File: src/rtl/dec_digit_scheduler.sv
// Shares one repeated-subtraction binary-to-BCD engine among NUM_REQ requesters
// using round-robin arbitration, writing {tens, ones} into a per-slot digit bank.
module dec_digit_scheduler #(
  parameter int NUM_REQ = 4,
  parameter int PTR_W   = 3
) (
  input  logic                   clk_in,
  input  logic                   rst_in,
  input  logic [NUM_REQ-1:0]     req_valid_in,
  input  logic [8*NUM_REQ-1:0]   req_value_in,
  output logic [NUM_REQ-1:0]     req_ready_out,
  output logic [8*NUM_REQ-1:0]   digits_out,
  output logic [NUM_REQ-1:0]     ovf_out,
  output logic                   busy_out,
  output logic                   done_pulse_out,
  output logic [PTR_W-1:0]       done_idx_out
);

  typedef enum logic [0:0] {
    IDLE = 1'b0,
    CONV = 1'b1
  } state_t;

  state_t                 state_q, state_d;
  logic [PTR_W-1:0]       rr_ptr_q, rr_ptr_d;
  logic [PTR_W-1:0]       idx_q, idx_d;
  logic [6:0]             rem_q, rem_d;
  logic [3:0]             tens_q, tens_d;
  logic [8*NUM_REQ-1:0]   digits_q, digits_d;
  logic [NUM_REQ-1:0]     ovf_q, ovf_d;
  logic                   busy_q, busy_d;
  logic                   done_pulse_q, done_pulse_d;
  logic [PTR_W-1:0]       done_idx_q, done_idx_d;

  logic                   grant_found_s;
  logic [PTR_W-1:0]       grant_idx_s;
  logic [7:0]             grant_val_s;
  logic [NUM_REQ-1:0]     req_ready_s;

  // Round-robin search starting at rr_ptr_q, first valid slot wins.
  always_comb begin
    int cand;
    cand          = 0;
    grant_found_s = 1'b0;
    grant_idx_s   = '0;
    grant_val_s   = 8'd0;
    for (int k = 0; k < NUM_REQ; k++) begin
      cand = ((int'(rr_ptr_q) + k) >= NUM_REQ) ? (int'(rr_ptr_q) + k - NUM_REQ)
                                               : (int'(rr_ptr_q) + k);
      for (int i = 0; i < NUM_REQ; i++) begin
        if (!grant_found_s && (i == cand) && req_valid_in[i]) begin
          grant_found_s = 1'b1;
          grant_idx_s   = PTR_W'(i);
          grant_val_s   = req_value_in[8*i +: 8];
        end else begin
          grant_found_s = grant_found_s;
        end
      end
    end
  end

  always_comb begin
    req_ready_s = '0;
    for (int i = 0; i < NUM_REQ; i++) begin
      req_ready_s[i] = (state_q == IDLE) && grant_found_s && (grant_idx_s == PTR_W'(i));
    end
  end

  // Next-state logic for the FSM, conversion datapath and result bank.
  always_comb begin
    state_d      = state_q;
    rr_ptr_d     = rr_ptr_q;
    idx_d        = idx_q;
    rem_d        = rem_q;
    tens_d       = tens_q;
    digits_d     = digits_q;
    ovf_d        = ovf_q;
    busy_d       = 1'b0;
    done_pulse_d = 1'b0;
    done_idx_d   = done_idx_q;
    case (state_q)
      IDLE: begin
        if (grant_found_s) begin
          idx_d    = grant_idx_s;
          tens_d   = 4'd0;
          rr_ptr_d = (grant_idx_s == PTR_W'(NUM_REQ - 1)) ? '0 : grant_idx_s + PTR_W'(1);
          state_d  = CONV;
          busy_d   = 1'b1;
          // Values above 99 saturate so the display shows 99 with the overflow flag.
          rem_d    = (grant_val_s > 8'd99) ? 7'd99 : grant_val_s[6:0];
          for (int i = 0; i < NUM_REQ; i++) begin
            if (grant_idx_s == PTR_W'(i)) begin
              ovf_d[i] = (grant_val_s > 8'd99);
            end else begin
              ovf_d[i] = ovf_q[i];
            end
          end
        end else begin
          state_d = IDLE;
        end
      end
      CONV: begin
        if (rem_q >= 7'd10) begin
          rem_d  = rem_q - 7'd10;
          tens_d = tens_q + 4'd1;
          busy_d = 1'b1;
        end else begin
          for (int i = 0; i < NUM_REQ; i++) begin
            if (idx_q == PTR_W'(i)) begin
              digits_d[8*i +: 8] = {tens_q, rem_q[3:0]};
            end else begin
              digits_d[8*i +: 8] = digits_q[8*i +: 8];
            end
          end
          done_pulse_d = 1'b1;
          done_idx_d   = idx_q;
          state_d      = IDLE;
        end
      end
      default: begin
        state_d = IDLE;
      end
    endcase
  end

  // State and output registers with synchronous reset.
  always_ff @(posedge clk_in) begin
    if (rst_in) begin
      state_q      <= IDLE;
      rr_ptr_q     <= '0;
      idx_q        <= '0;
      rem_q        <= 7'd0;
      tens_q       <= 4'd0;
      digits_q     <= '0;
      ovf_q        <= '0;
      busy_q       <= 1'b0;
      done_pulse_q <= 1'b0;
      done_idx_q   <= '0;
    end else begin
      state_q      <= state_d;
      rr_ptr_q     <= rr_ptr_d;
      idx_q        <= idx_d;
      rem_q        <= rem_d;
      tens_q       <= tens_d;
      digits_q     <= digits_d;
      ovf_q        <= ovf_d;
      busy_q       <= busy_d;
      done_pulse_q <= done_pulse_d;
      done_idx_q   <= done_idx_d;
    end
  end

  assign req_ready_out  = req_ready_s;
  assign digits_out     = digits_q;
  assign ovf_out        = ovf_q;
  assign busy_out       = busy_q;
  assign done_pulse_out = done_pulse_q;
  assign done_idx_out   = done_idx_q;

endmodule

File: config.mk
export PLATFORM = ihp-sg13g2
export DESIGN_NAME = dec_digit_scheduler
export DESIGN_NICKNAME = d
export VERILOG_FILES = /design/src/rtl/dec_digit_scheduler.sv
export SDC_FILE = /design/constraint.sdc
export NUM_CORES = 1
export LEC_CHECK = 0
export ABC_AREA = 1
export BUFFER_PORTS_ARGS = -buffer_cell sg13g2_buf_2
export CELL_PAD_IN_SITES_DETAIL_PLACEMENT = 1
export CELL_PAD_IN_SITES_GLOBAL_PLACEMENT = 2
export CORE_MARGIN = 25
export CORE_UTILIZATION = 30
export CTS_CLUSTER_DIAMETER = 150
export DETAILED_ROUTE_END_ITERATION = 10
export GPL_ROUTABILITY_DRIVEN = 1
export PLACE_DENSITY_LB_ADDON = 0.1
export SYNTH_ARGS = -nofsm -noshare
export SYNTH_HDL_FRONTEND = slang
export SYNTH_SLANG_ARGS = --single-unit
File: constraint.sdc
create_clock -name clk_in -period 1.9 [get_ports clk_in]
set_clock_uncertainty 0.05 [all_clocks]
set_input_delay 0.095 -clock clk_in [delete_from_list [all_inputs] [get_ports clk_in]]
set_output_delay 0.095 -clock clk_in [all_outputs]
set_load 0.05 [all_outputs]
# Word level (Yosys, flattened, before mapping)
# Index checks and enable logic that the tools add are counted.
# word_totals
register_bits	58
elab_cells	185
# op_classes
bitwise_logic	2
mux	63
reduce_logical	69
order_cmp	6
n_addsub	10
eq_ne	20
# op_table
operator	count
3-bit by 32-bit == test with 1-bit output, first input constant	8
2-bit by 32-bit == test with 1-bit output, first input constant	4
32-bit zero test	4
32-bit 2-to-1 mux	4
8-bit 2-to-1 mux	16
32-bit by 4-bit greater-or-equal comparator with 1-bit output, second input constant	3
32-bit by 4-bit subtractor with 32-bit output, second input constant	3
3-bit 2-to-1 mux	15
1-bit logical AND	36
3-bit AND reduction	8
7-bit 2-to-1 mux	3
1-bit 2-to-1 mux	20
1-bit zero test	15
7-bit one-hot mux with 2 select lines	1
3-bit by 2-bit == test with 1-bit output, second input constant	4
3-bit by 2-bit adder with 4-bit output, second input constant	2
8-bit by 7-bit greater-than comparator with 1-bit output, second input constant	1
4-bit 2-to-1 mux	2
4-bit one-hot mux with 2 select lines	1
7-bit by 4-bit greater-or-equal comparator with 1-bit output, second input constant	1
7-bit by 4-bit subtractor with 7-bit output, second input constant	1
3-bit by 1-bit == test with 1-bit output, second input constant	2
3-bit zero test	2
2-bit AND reduction	3
other kinds (10)	11

# Logic depth before layout (Yosys ltp)
# Gate-level depths: netlist of run 1.
# depth
ltp_word	69
mapped_depth	19

# Least setup slack after synthesis of run 1
# Ideal clock, no wire load.
# synth_timing
path_type	register -> register
from	register rr_ptr_q[1]
to	register ovf_q[2], in the netlist ovf_out[2]
period_less_slack_ps	1957
stages_incl_launch_ff	14
path_buffers	0
t_arrival_ps	1786
required_ps	1729
setup_slack_ps	-57
path_cell_list	dfrbpq_1 > inv_2 > nand3_1 > nand2_2 > nor2_2 > nand4_1 > nor3_2 > nand3_1 > nor3_2 > nand3_1 > nand2_2 > nor2b_1 > nor2b_1 > nor2_1
# synth_via
elab_chain_cells	67
# synth_lines
element	line_no	text
from (decl)	25	logic [PTR_W-1:0] rr_ptr_q, rr_ptr_d;
from (signal assigned)	141	rr_ptr_q <= rr_ptr_d;
parallel branches: the longest is 67 deep, another holds 3-bit by 3-bit subtractor with 4-bit output	--	
to (signal assigned)	146	ovf_q <= ovf_d;
to (decl)	30	logic [NUM_REQ-1:0] ovf_q, ovf_d;
# Several ways; the timed one is not identified.
# A chain may end at the register's enable or synchronous reset.

# Worst setup path in the final report of run 1
# layout_timing
from	register rr_ptr_q[0]
to	output port req_ready_out[0]
# layout_via
elab_chain_cells	67
# layout_lines
element	line_no	text
3-bit by 3-bit subtractor with 4-bit output / 3-bit greater-or-equal comparator (equally long branches)	48	cand = ((int'(rr_ptr_q) + k) >= NUM_REQ) ? (int'(rr_ptr_q) + k - NUM_REQ)
32-bit 2-to-1 mux	48	
32-bit zero test	51	if (!grant_found_s && (i == cand) && req_valid_in[i]) begin
1-bit logical AND	51	
1-bit 2-to-1 mux	51	
1-bit zero test	51	
1-bit logical AND (2 in a row)	51	
1-bit 2-to-1 mux	51	
[48 not listed]	--	
1-bit zero test	51	
1-bit logical AND (2 in a row)	51	
1-bit 2-to-1 mux	51	
1-bit zero test	51	
1-bit logical AND (2 in a row)	51	
3-bit 2-to-1 mux / 1-bit 2-to-1 mux (equally long branches)	51	
3-bit zero test / 1-bit logical AND (equally long branches)	65	req_ready_s[i] = (state_q == IDLE) && grant_found_s && (grant_idx_s == PTR_W'(i));
1-bit logical AND *	65	
to (decl)	11	output logic [NUM_REQ-1:0] req_ready_out,
# Every way passes the cells marked *; elsewhere a longest branch is shown, timed or not.

==> results of run 1 <==
-- placed cells by master, fill, tap and decap left out, types with 4 or more instances in the layout --
master	synthesis	routed
a21oi_1	55	55
buf_8	0	7
inv_1	61	58
nand4_1	5	5
o21ai_1	51	51
nand2_1	54	49
nor2_2	5	9
inv_2	4	7
nor3_1	5	4
nand3_1	17	17
buf_2	0	84
buf_4	0	12
nand2_2	9	14
dfrbpq_1	55	53
buf_1	10	70
nor2b_1	9	8
nor3_2	5	6
nor2_1	35	31
a22oi_1	4	4
tiehi	1	55
-- power breakdown --
group / total, mW / internal [mW] / switching, mW
clock: 0.428 / 0.177 / 0.251
combinational: 2.11 / 0.822 / 1.29
sequential: 2.02 / 1.91 / 0.114
-- routing by layer --
layer | part of all wire | GRT usage | wire, um | vias to the layer above
Metal4 | 0.0062 | 0 | 92 | 0
Metal1 | - | - | - | 1714
Metal3 | 0.43 | 0.0953 | 6440 | 22
Metal2 | 0.56 | 0.146 | 8300 | 1300
Metal5 | 0 | 0 | 0 | -
-- registers in the layout (all words and copies together), names as in the netlist --
signal	cells
ovf_out	4
busy_out	1
idx_q	2
rem_q	7
done_pulse_out	1
done_idx_out	2
tens_q	4
rr_ptr_q	2
digits_out	32
-- worst min-delay path, cell delays in order --
cell     delay [ns]
buf_2          0.05
nand2_1        0.05
nand4_1        0.05
nor2_1         0.03
nor2_1         0.04
-- worst max-delay path by stage --
stage	to	slack (ns)	cells after the start
global placement	rem_q[3]	0.004	15
CTS	tens_q[1]	-0.06	20
floorplan	ovf_out[1]	0.02	14
global route	req_ready_out[0]	-0.35	18
detailed placement	ovf_out[2]	-0.10	16
finish	req_ready_out[0]	-0.15	18
-- metrics by stage --
| stage | hold slack (ns) | total power [mW] | TNS [ns] | instances |
|---|---|---|---|---|
| after floorplan | 0.239 | 3.19 | 0 | 449 |
| after global placement | 0.227 | 3.79 | 0 | 565 |
| after detailed placement | 0.230 | 3.82 | -0.945 | 565 |
| after CTS | 0.0870 | 4.51 | -0.384 | 601 |
| after global routing | 0.109 | 4.88 | -6.44 | 614 |
| final | 0.0919 | 4.56 | -1.74 | 614 |
-- kinds of logic (layout without fill, tap and decap cells) --
kind of cell,count (synthesis),count (layout),share of synthesized area
AND/OR/NAND/NOR,147,147,0.228
AO/OA/AOI/OAI,113,113,0.191
buffers and inverters,77,242,0.0832
flip-flops,55,55,0.492
other,2,56,0.00265
XOR/XNOR,1,1,0.00265
-- final cells by class --
class                   count  area share
flip-flops and latches     55       0.359
multi-input cells         261       0.313
inverters                  67      0.0524
repair buffers            165       0.203
clock inverters             1    0.000724
tie cells                  56      0.0541
clock buffers               9      0.0174
-- repair_timing --
action                     CTS  global route
setup endpoints to repair   18            42
setup buffers               26            18
gates resized for setup     24            11
pin swaps                    6            15
==> impl_results.md, run 1 <==
- Initial antenna violation count: 0
- Crit path top cell by count: nand3_1
- Detail Placement HPWL: 12000 um
- Placed inst area: 6890 um^2
- Setup violators final: 21
- Max-Cap Viols: 0
- HP Class: in -> reg
- Fin. Hold Viols: 0
- Pwr Density: 607 nW/um^2
- Worst Hold End: rem_q[0]
- Violated checks: setup timing
- Multi-input gate area: 2360 um^2
- Maximum VDD drop: 10.9 mV
- CP max stage cell: dfrbpq_2
- Synth Cell Area: 5480 um^2
- Initial Util: 0.308
- GRT overflow: 0
- Post-synth top area share: 0.492
- Crit-path cells: inv_2 > nand3_1 > nand2_2 > nor2_2 > nand4_1 > buf_2 > nor3_2 > nand3_1 > nor3_2 > buf_1 > nand3_1 > nand2_2 > buf_2 > nor2_2 > nand3_1 > buf_4 > inv_4 > buf_16
- Core ar.: 17800 um^2
- CP peak stage delay: 0.22 ns
- All-layer global routing usage: 0.0590
- Remaining DRCs: 0
- Period minus WS final: 2.05 ns
- Drt total wl: 14800 um
- Synth Warn #: 1
- Startpoint Class: register
- Gpl congestion: 0.507
- Clock latency on the worst-skew pair: 0.24 ns
- Top post-synthesis cells by area: dfrbpq_1 49%, a21oi_1 9.1%, o21ai_1 8.4%, nand2_1 7.2%, inv_1 6.1%
- H-tree levels: 3
- Vias per inst: 4.94
- Final ANT Viol Nets: 0
- Synth Flop Type: dfrbpq_1
- R2R Path End: tens_q[1]
- Area growth syn-to-layout: 37.2%
- CP bufs+invs: 7
- N_taps: 0
- Static Leak: 613 nW
- CP Data Arrival Time: 1.91 ns
- IO Pins: 83
- Most common cell in the netlist: inv_1
- Register area: 2700 um^2
- Post-synthesis register bit count: 55
- Setup Slack @ Placement: -0.102 ns
- Clock transition at path regs: 0.06 ns
- Hold Crit Depth: 5
- Synth Instances: 395
- Post-synthesis sequential area ratio: 0.492
- CP top delay family: simple AND/OR/NAND/NOR gates
- Period utilisation layout: 1.08
- Routed length per placed instance: 24.1 um
- N_diodes: 0
- R2R Setup Slk: -0.12 ns
- Total CTS buffers: 9
- Netlist cell types: 24
- FP Rows: 35
- Worst-Margin Slew: 0.227 ns
- Hold buffer count at CTS: 0
- Launch point of the worst reg-to-reg path: rr_ptr_q[0]
- Filler cell count: 1369
- Max-fanout violation count: 0
- Hold Path Origin: req_value_in[8]
- Clk buf depth: 2
- CTS tree: built
- Post-route cell area: 7510 um^2
- Die Wd: 185 um
- Layout Utilization: 0.423
- Status: finished, violations left
- Rel. slew slack: 0.909
- Post-synth top area cell: dfrbpq_1
- Max FO, Critical Path: 6
- Final nets: 653
- First DRT Iteration DRCs: 181
- R2R cell count: 20
- Synth cell count leaders: 61 x inv_1, 55 x a21oi_1, 55 x dfrbpq_1, 54 x nand2_1, 51 x o21ai_1
- Syn_area_per_cell: 13.9 um^2
- Crit path from: rr_ptr_q[0]
- First-pass iteration count of the detailed router: 4
- Max Freq: 488 MHz
- IO Port Bufs: 81
- Vias in the first global route: 3363
- Crit path capture type: output port
- Die area: 34300 um^2
- CP Class: reg -> out
- Pin count of the biggest net entering global routing: 9
- RSZ-0062 raised after global routing: yes
- Root buf cell: buf_4
- Ratio of cells with drive above 1 in the final layout: 0.238
- First-pass GRT wire length: 22600 um
- Count of pins over their slew limit: 0
- Die extent in y: 185 um
- Routed vias: 3036
- WP data required: 1.75 ns
- Final setup margin: -0.150 ns
- # clock sinks: 55
No activity file was read; power rests on OpenSTA's default activity.
==> inputs of run 2 (changes only) <==
--- a/config.mk
+++ b/config.mk
@@ -14,7 +14,7 @@
 export CTS_CLUSTER_DIAMETER = 150
 export DETAILED_ROUTE_END_ITERATION = 10
 export GPL_ROUTABILITY_DRIVEN = 1
-export PLACE_DENSITY_LB_ADDON = 0.1
+export PLACE_DENSITY_LB_ADDON = 0.08
 export SYNTH_ARGS = -nofsm -noshare
 export SYNTH_HDL_FRONTEND = slang
 export SYNTH_SLANG_ARGS = --single-unit
==> run 2 against run 1 <==
Against the previous run:
- global-route usage is 0.20 points higher
- the flow still finishes with violations (setup timing)
- flip-flop and latch count unchanged
- power grew 2.4%
- core utilization is 0.97 points higher
- via count rose by 3.3%
- count of clock-buffer cells in the layout did not move
- critical path depth rose by 3
- setup slack worse by 0.11 ns
- largest power group unchanged
- hold slack gained 0.0073 ns
==> impl_results.md, run 2 (synthesized netlist as in run 1, its figures left out) <==
- GRT overflow: 0
- Crit path capture type: register
- Initial Util: 0.308
- Worst-Margin Slew: 0.200 ns
- Final Non-Filler Cells: 620
- All-layer global routing usage: 0.0610
- Clock transition at path regs: 0.05 ns
- FP Rows: 35
- Most frequent cells in the layout: 91 x buf_2, 65 x buf_1, 60 x inv_1, 55 x tiehi, 53 x dfrbpq_1
- Final setup margin: -0.257 ns
- First-pass iteration count of the detailed router: 4
- Die Wd: 185 um
- Drt total wl: 15200 um
- Ratio of cells with drive above 1 in the final layout: 0.284
- HP Class: in -> reg
- Area growth syn-to-layout: 40.4%
- N_taps: 0
- Max Freq: 464 MHz
- RSZ-0062 raised after global routing: yes
- First DRT Iteration DRCs: 118
- Hold buffer count at CTS: 0
- Core ar.: 17800 um^2
- Setup Slack @ Placement: -0.0905 ns
- Initial antenna violation count: 0
- Startpoint Class: register
- Clk buf depth: 2
- Vias in the first global route: 3427
- Period utilisation layout: 1.14
- IO Port Bufs: 81
- WP data required: 1.96 ns
- Max-fanout violation count: 0
- Final ANT Viol Nets: 0
- Max-Cap Viols: 0
- Max FO, Critical Path: 6
- Total CTS buffers: 9
- Count of pins over their slew limit: 0
- CTS tree: built
- Root buf cell: buf_4
- Final nets: 659
- CP Class: reg -> reg
- CP Data Arrival Time: 2.22 ns
- Rel. slew slack: 0.920
- Static Leak: 601 nW
- Violated checks: setup timing
- Detail Placement HPWL: 12000 um
- Die area: 34300 um^2
- First-pass GRT wire length: 23300 um
- Setup violators final: 24
- Pwr Density: 607 nW/um^2
- Remaining DRCs: 0
- Placed cell count: 566
- H-tree levels: 3
- Max reg flops: 32
- Pin count of the biggest net entering global routing: 9
- Clock latency on the worst-skew pair: 0.24 ns
- Status: finished, violations left
- Vias per inst: 5.06
- Setup TNS: -4.09 ns
- IO Pins: 83
- Routed length per placed instance: 24.5 um
- Routed vias: 3135
- Period minus WS final: 2.16 ns
- Die extent in y: 185 um
- Most common cell after layout, fill and taps aside: buf_2
- Fin. Hold Viols: 0
- Min Hold Slack: 0.0992 ns
- N_diodes: 0
- Gpl congestion: 0.492
- Maximum VDD drop: 7.35 mV
- # clock sinks: 55
-- run 2: cell count changes in the layout (fill, tap and decap cells not counted), sizes merged --
cell / before / now
buf: 174 / 180
-- run 2: path summary, 6_finish.rpt --
kind	slack, ns	cells after the start	from	endpoint
worst max register to register	-0.26	21	rr_ptr_q[0]	tens_q[1]
worst min-delay path	0.1	4	rst_in	digits_out[1]
worst max-delay path	-0.26	21	rr_ptr_q[0]	tens_q[1]
worst min register to register	0.24	2	digits_out[2]	digits_out[2]
-- run 2: final cells by class --
| type | count | area (um^2) |
|---|---|---|
| tie | 56 | 406 |
| clock buffer | 9 | 131 |
| sequential | 55 | 2700 |
| fill | 1368 | 10100 |
| multi-input combinational | 261 | 2450 |
| timing repair buffer | 171 | 1610 |
| inverter | 67 | 394 |
| clock inverter | 1 | 5.44 |
-- run 2: through the flow --
stage	util	cell area [um^2]	power, mW
2_1_floorplan	-	5870	3.19
6_report	0.432	7690	4.67
5_1_grt	0.432	7690	5.02
4_1_cts	0.417	7410	4.52
3_3_place_gp	0.389	6920	3.79
3_5_place_dp	0.389	6920	3.81
-- run 2: power by group --
part	total [mW]	internal (mW)	switching, mW
combinational	2.21	0.866	1.35
sequential	2.02	1.91	0.115
clock	0.431	0.177	0.254
-- run 2: layer usage --
layer | global-route usage | vias up | routed length [um]
Metal5 | 0 | - | 0
Metal4 | 0 | 0 | 207
Metal3 | 0.0943 | 30 | 6470
Metal2 | 0.156 | 1371 | 8540
Metal1 | - | 1734 | -
-- run 2: worst max-delay path: stages, from the launching register on --
cell and delay (ns):
dfrbpq_2 0.24, inv_4 0.04, nand3_1 0.07, nand2_2 0.07
nor2_2 0.07, nand4_1 0.12, buf_2 0.12, nor3_2 0.10
nand3_1 0.13, nor3_2 0.12, inv_1 0.06, nor3_2 0.09
buf_2 0.11, nand2_2 0.06, nand2_2 0.05, buf_2 0.10
inv_4 0.03, nor2_2 0.08, inv_4 0.06, nor2_2 0.11
inv_2 0.06, o21ai_1 0.09
-- run 2: what timing repair did --
action / 4_1_cts / 5_1_grt
gates cloned: 0 / 0
endpoints found under the hold margin: 0 / 0
setup buffers: 50 / 25
endpoints found under the setup margin: 18 / 27
pin swaps: 12 / 25
gates resized for setup: 26 / 41
